### src/rtl/ram_arbiter_pkg.sv
// Shared types and helpers for the data RAM arbiter.
// Optional build macro: RAM_ARBITER_ROUND_ROBIN_EN (see arb_pick).
package ram_arbiter_pkg;

    localparam int NUM_PORTS = 2;

    // Lock owner: nobody, the core path (port 0) or the loader/debug master (port 1).
    typedef enum logic [1:0] {
        OWN_NONE = 2'd0,
        OWN_P0   = 2'd1,
        OWN_P1   = 2'd2
    } owner_t;

    // Bits needed to hold a lock count in the range 0..lock_max.
    function automatic int lock_cnt_width(input int lock_max);
        return $clog2(lock_max + 1);
    endfunction

endpackage

### src/rtl/ram_arbiter_pick.sv
// Combinational two-way picker for the RAM arbiter.
// Build macro RAM_ARBITER_ROUND_ROBIN_EN: when defined, contention in the
// unlocked state goes to the port that did not win last; otherwise port 0
// always wins. A locked owner is the only candidate in both builds.
module arb_pick
    import ram_arbiter_pkg::*;
(
    input  logic [NUM_PORTS-1:0] valid_i,
    input  owner_t               owner_i,
    input  logic                 last_i,
    output logic [NUM_PORTS-1:0] grant_o
);

`ifndef RAM_ARBITER_ROUND_ROBIN_EN
    // Fixed priority ignores the history bit.
    logic unused_last;
    assign unused_last = last_i;
`endif

    // Pick at most one valid port, honouring a current lock owner.
    always_comb begin
        grant_o = '0;
        case (owner_i)
            OWN_P0: grant_o[0] = valid_i[0];
            OWN_P1: grant_o[1] = valid_i[1];
            default: begin
`ifdef RAM_ARBITER_ROUND_ROBIN_EN
                if (valid_i[0] && valid_i[1]) begin
                    grant_o = last_i ? 2'b01 : 2'b10;
                end else if (valid_i[0]) begin
                    grant_o = 2'b01;
                end else if (valid_i[1]) begin
                    grant_o = 2'b10;
                end
`else
                if (valid_i[0]) begin
                    grant_o = 2'b01;
                end else if (valid_i[1]) begin
                    grant_o = 2'b10;
                end
`endif
            end
        endcase
    end

endmodule

### src/rtl/ram_arbiter.sv
// Data RAM arbiter: port 0 is the core load/store path, port 1 the
// firmware loader/debug master. Grants one beat per cycle, returns read
// data one cycle later on the winning port and stalls the core while
// port 0 waits. Locked bursts are capped at LOCK_MAX consecutive grants.
// Arbitration policy is selected by RAM_ARBITER_ROUND_ROBIN_EN (in arb_pick).
//
// Handshake: a beat on port i transfers in the cycle where req_valid[i] and
// req_ready[i] are both 1. req_ready is combinational from this cycle's
// requests and may be 1 for at most one port. Requesters need not hold a
// request after it transfers; an unaccepted request may change freely.
// rsp_valid[i] is asserted for exactly one cycle, the cycle after a read
// beat on port i transferred; there is no response back-pressure.
module ram_arbiter
    import ram_arbiter_pkg::*;
#(
    parameter int RAM_WIDTH  = 31,
    parameter int DATA_WIDTH = 32,
    parameter int LOCK_MAX   = 8
) (
    input  logic                            clk,
    input  logic                            a_reset_n,
    input  logic [NUM_PORTS-1:0]            req_valid,
    output logic [NUM_PORTS-1:0]            req_ready,
    input  logic [NUM_PORTS-1:0]            req_we,
    input  logic [NUM_PORTS-1:0]            req_lock,
    input  logic [NUM_PORTS*RAM_WIDTH-1:0]  req_addr,
    input  logic [NUM_PORTS*DATA_WIDTH-1:0] req_wdata,
    output logic [NUM_PORTS-1:0]            rsp_valid,
    output logic [DATA_WIDTH-1:0]           rsp_rdata,
    output logic [RAM_WIDTH-1:0]            ram_address,
    output logic                            ram_we,
    output logic [DATA_WIDTH-1:0]           ram_wdata,
    input  logic [DATA_WIDTH-1:0]           ram_rdata,
    output logic                            core_stall,
    output logic [1:0]                      dbg_owner
);

    localparam int              CNT_W   = lock_cnt_width(LOCK_MAX);
    localparam logic [CNT_W-1:0] CNT_MAX = CNT_W'(LOCK_MAX);
    localparam logic [CNT_W-1:0] CNT_ONE = CNT_W'(1);

    owner_t               owner_q, owner_d;
    logic [CNT_W-1:0]     lock_cnt_q, lock_cnt_d;
    logic                 last_q, last_d;
    logic [NUM_PORTS-1:0] rsp_valid_q, rsp_valid_d;

    logic [NUM_PORTS-1:0] grant;
    logic [NUM_PORTS-1:0] accept;
    logic                 own_idx;
    logic                 own_valid;
    logic                 own_lock;
    logic [CNT_W-1:0]     cnt_inc;

    arb_pick u_pick (
        .valid_i (req_valid),
        .owner_i (owner_q),
        .last_i  (last_q),
        .grant_o (grant)
    );

    // Nothing is granted while reset is asserted, even though requests may be present.
    assign req_ready  = grant & {NUM_PORTS{a_reset_n}};
    assign accept     = req_valid & req_ready;
    assign core_stall = req_valid[0] & ~req_ready[0];
    assign rsp_valid  = rsp_valid_q;
    assign rsp_rdata  = ram_rdata;
    assign dbg_owner  = owner_q;

    assign own_idx   = (owner_q == OWN_P1);
    assign own_valid = req_valid[own_idx];
    assign own_lock  = req_lock[own_idx];
    assign cnt_inc   = lock_cnt_q + CNT_ONE;

    // Steer the granted port onto the RAM; drive zeros when idle.
    always_comb begin
        ram_address = '0;
        ram_we      = 1'b0;
        ram_wdata   = '0;
        if (req_ready[0]) begin
            ram_address = req_addr[0 +: RAM_WIDTH];
            ram_we      = req_we[0];
            ram_wdata   = req_wdata[0 +: DATA_WIDTH];
        end else if (req_ready[1]) begin
            ram_address = req_addr[RAM_WIDTH +: RAM_WIDTH];
            ram_we      = req_we[1];
            ram_wdata   = req_wdata[DATA_WIDTH +: DATA_WIDTH];
        end
    end

    // Lock state machine, grant history and read-response tracking.
    always_comb begin
        owner_d     = owner_q;
        lock_cnt_d  = lock_cnt_q;
        last_d      = last_q;
        rsp_valid_d = accept & ~req_we;

        if (|accept) begin
            last_d = accept[1];
        end

        case (owner_q)
            OWN_P0, OWN_P1: begin
                // lock_cnt_q counts beats already granted; cnt_inc includes this one.
                // An idle owner, a dropped lock or a full burst all release.
                if (!own_valid || !own_lock || (cnt_inc >= CNT_MAX)) begin
                    owner_d    = OWN_NONE;
                    lock_cnt_d = '0;
                end else begin
                    lock_cnt_d = cnt_inc;
                end
            end
            default: begin
                owner_d    = OWN_NONE;
                lock_cnt_d = '0;
                // A single-beat cap means a lock can never extend past this beat.
                if ((|(accept & req_lock)) && (CNT_ONE < CNT_MAX)) begin
                    owner_d    = accept[1] ? OWN_P1 : OWN_P0;
                    lock_cnt_d = CNT_ONE;
                end
            end
        endcase
    end

    // State registers; reset drops any in-flight response.
    always_ff @(posedge clk or negedge a_reset_n) begin
        if (!a_reset_n) begin
            owner_q     <= OWN_NONE;
            lock_cnt_q  <= '0;
            last_q      <= 1'b1;
            rsp_valid_q <= '0;
        end else begin
            owner_q     <= owner_d;
            lock_cnt_q  <= lock_cnt_d;
            last_q      <= last_d;
            rsp_valid_q <= rsp_valid_d;
        end
    end

endmodule

### config.mk
export PLATFORM = asap7
export DESIGN_NAME = ram_arbiter
export DESIGN_NICKNAME = d
export VERILOG_FILES = /design/src/rtl/ram_arbiter_pkg.sv /design/src/rtl/ram_arbiter_pick.sv /design/src/rtl/ram_arbiter.sv
export SDC_FILE = /design/constraint.sdc
export NUM_CORES = 1
export LEC_CHECK = 0
export ABC_CLOCK_PERIOD_IN_PS = 275
export BUFFER_PORTS_ARGS = -buffer_cell BUFx2_ASAP7_75t_R
export CORE_UTILIZATION = 29
export CORNER = BC
export CTS_CLUSTER_DIAMETER = 15
export DETAILED_ROUTE_END_ITERATION = 10
export PLACE_DENSITY = 0.84
export SYNTH_ARGS = -nofsm -noshare
export SYNTH_HDL_FRONTEND = slang
export SYNTH_SLANG_ARGS = --single-unit
### constraint.sdc
# times in ps, capacitances in fF
create_clock -name clk -period 275 [get_ports clk]
set_clock_uncertainty 20 [all_clocks]
set_input_delay 41.25 -clock clk [delete_from_list [all_inputs] [get_ports clk]]
set_output_delay 41.25 -clock clk [all_outputs]
set_load 5 [all_outputs]
==> flow_summary.yaml <==
outcome:
  status: "finished clean"
hold_path:
  hold_class: "in -> async"
worst_setup_path:
  rrSetupSlack_ps: 85
  cp-start-kind: "flip-flop"
  ff2ff_path_depth: 5
  worstPathRequired_ps: 214
  worstPathArrival_ps: 210
  critPathMaxFanout: 33
  endpoint_kind: "primary output"
  critPathKind: "reg -> out"
  r2r_end: "rsp_valid[1]$_DFF_PN0_"
  r2r-start: "dbg_owner[1]$_DFFE_PN0P_"
placement:
  hpwlAfterDp_um: 695
  io_buffers: 204
  gp_congestion: 0.597
  dp.cells: 373
  place_area_um2: 31.5
timing:
  drv_slew: 0
  setup_viol: 0
  tightest_slew_ps: 60.3
  rsz0062_at_grt: "yes"
  post-route-min-period_ps: 271
  fin_hold_ws_ps: 3.52
  hold_violations: 0
  min_period_over_period_pct: 98.7
  slew-limit-headroom_pct: 81.1
  fmax_ghz: 3.68
global_route:
  grt_max_degree: 37
  track_usage_pct: 8.87
  grt-ovfl-total: 0
  grt_pass1_vias: 2344
  grt_pass1_wl_mm: 1.13
cells_and_area:
  stdcell_area_um2: 32.0
  drive_gt1_share_pct: 83.2
  fin_cells: 379
  fin_nets: 488
  fillers: 338
  layout-area-overhead-vs-synth_pct: 75.9
  diodes: 0
  utilization_pct: 51.8
route:
  drt-pass1-iter-count: 4
  wl_m4_um: 175
  drc_errors: 0
  routed_via_density: 6.28
  drt-m2-wl_um: 222
  wl_um: 780
  dr_wl_m3_um: 260
  num_vias: 2379
  avgRoutedWirePerCell_um: 2.06
  drt_iter0_drc: 37
  drtAntennaViolNets: 0
synthesis:
  yosys_warnings: 1
  yosys_most_used_dff: "DFFASRHQNx1"
  synthAdderAreaFrac_pct: 0.722
  ys_seq_area_share_pct: 14.6
  ys_types: 25
  synth.avg_cell_area_um2: 0.124
  synth_compound_area_share_pct: 52.8
  synth_largest_area_cell: "AO22x2"
  ys_ff_latch: 7
  synth_comb_area_leader: "compound AO/OA/AOI/OAI gates"
  synth.area.top_cells: "AO22x2, AO22x1, BUFx2, DFFASRHQNx1, BUFx6f"
  synth_top_area_share_pct: 32.9
  synth-xor-area-share_pct: 1.76
  yosys.area_share.simple_pct: 6.66
  synth-async-reset-ratio_pct: 100
  netlist_area_um2: 18.2
  synth.most_common_cell: "AO22x2"
  synth_common_cells: "AO22x2, BUFx2, AO22x1"
  syn_inst: 147
power:
  switching_share_pct: 43.4
  p_total_uw: 216
  cellLeakagePower_uw: 0.0174
  power.switching_uw: 94.0
  internal_power_uw: 122
  combPwrFrac_pct: 72.7
  p_clk_share_pct: 15.1
  powerDensity_nw_per_um2: 6770
  ir_drop_mv: 1.34
  power_frac_seq_pct: 12.2
floorplan:
  dieArea_um2: 98.3
  rows: 29
  core_um2: 61.7
  die_w_um: 9.92
  start_util_pct: 29.5
  io-pin-count: 269
  fp.dieH_um: 9.92
clock_tree:
  clk_latency_ps: 27
  path_clk_slew_ps: 11
  cts-buffers-inserted: 3
  cts_tree: "built"
  clock_sinks: 7
  cts.path.max_buffers: 2
  htree_num_levels: 1
  root_buffer: "BUFx2"
run:
  cap_violations: 0
## final cells by class
class                           count  area [um^2]  share of cell area [%]
Clock buffer                        4        0.292                   0.912
Inverter                            7        0.365                    1.14
Tap cell                           58         1.69                    5.29
Multi-Input combinational cell     86         11.3                    35.2
Timing Repair Buffer              210         15.4                    48.2
Tie cell                            7        0.306                   0.957
Sequential cell                     7         2.65                    8.30
## cell usage in the layout (no fill, tap or decap), drive strengths merged
cell type / count
AO21: 3
NOR2: 1
OAI21: 1
OR2: 1
AND5: 1
AO22: 64
BUF: 214
MAJ: 1
XOR2: 1
INV: 7
OA211: 2
OR3: 2
AND3: 3
TIEHI: 7
AND4: 2
XNOR2: 1
AND2: 3
DFFASRHQN: 7
## per-stage QoR
step,setup TNS [ps],worst slack (ps)
5_1_grt,-0.978,-0.600
2_1_floorplan,0,44.4
3_3_place_gp,0,27.7
3_5_place_dp,0,25.1
6_report,0,3.55
4_1_cts,0,5.34
## what timing repair did
action,CTS,global route
gates resized for setup,0,1
pin swaps,0,0
setup buffers,1,0
endpoints found under the setup margin,34,16
hold buffers,1,0
endpoints found under the hold margin,7,0
## routing by layer
metal	part of all wire, %	vias to the layer above	global-route usage [%]
M4	22	158	6.24
M6	0	0	0.132
M2	28	1073	17.4
M1	-	876	-
M7	0	-	0
M5	15	4	7.12
M3	33	268	13.8
## cell families (layout without fill, tap and decap cells)
kind of cell	count (synthesis)	count (layout)
other	1	7
adder cells (fa/ha/maj)	1	1
AND/OR/NAND/NOR	13	13
AO/OA/AOI/OAI	70	70
flip-flops	7	7
XOR/XNOR	2	2
buffers and inverters	53	221
## registers in the layout (all words and copies together), names as in the netlist
name / count
dbg_owner: 2
lock_cnt_q: 3
rsp_valid: 2
## worst max-delay path by stage
stage,start,end
detailed placement,dbg_owner[1]$_DFFE_PN0P_,ram_address[11]
global route,dbg_owner[1]$_DFFE_PN0P_,ram_address[0]
floorplan,dbg_owner[1]$_DFFE_PN0P_,ram_address[13]
finish,dbg_owner[1]$_DFFE_PN0P_,ram_address[0]
global placement,dbg_owner[1]$_DFFE_PN0P_,ram_address[11]
CTS,dbg_owner[1]$_DFFE_PN0P_,ram_address[11]
## worst max-delay path, cell delays in order, from the launching register on
cell and delay (ps):
DFFASRHQNx1 51, INVx4 10, MAJx2 19, AND3x2 21, BUFx3 28, AO22x1 22
BUFx2 20
## power groups by stage
stage          sequential, uW  combinational, uW  clock [uW]
6_report                 26.4                157        32.7
5_1_grt                  26.4                163        34.3
4_1_cts                  26.3                158        32.9
3_5_place_dp             27.0                157           0
3_3_place_gp             26.9                156           0
2_1_floorplan            26.8                113           0
Note: power is estimated with default switching activity, not from simulation.
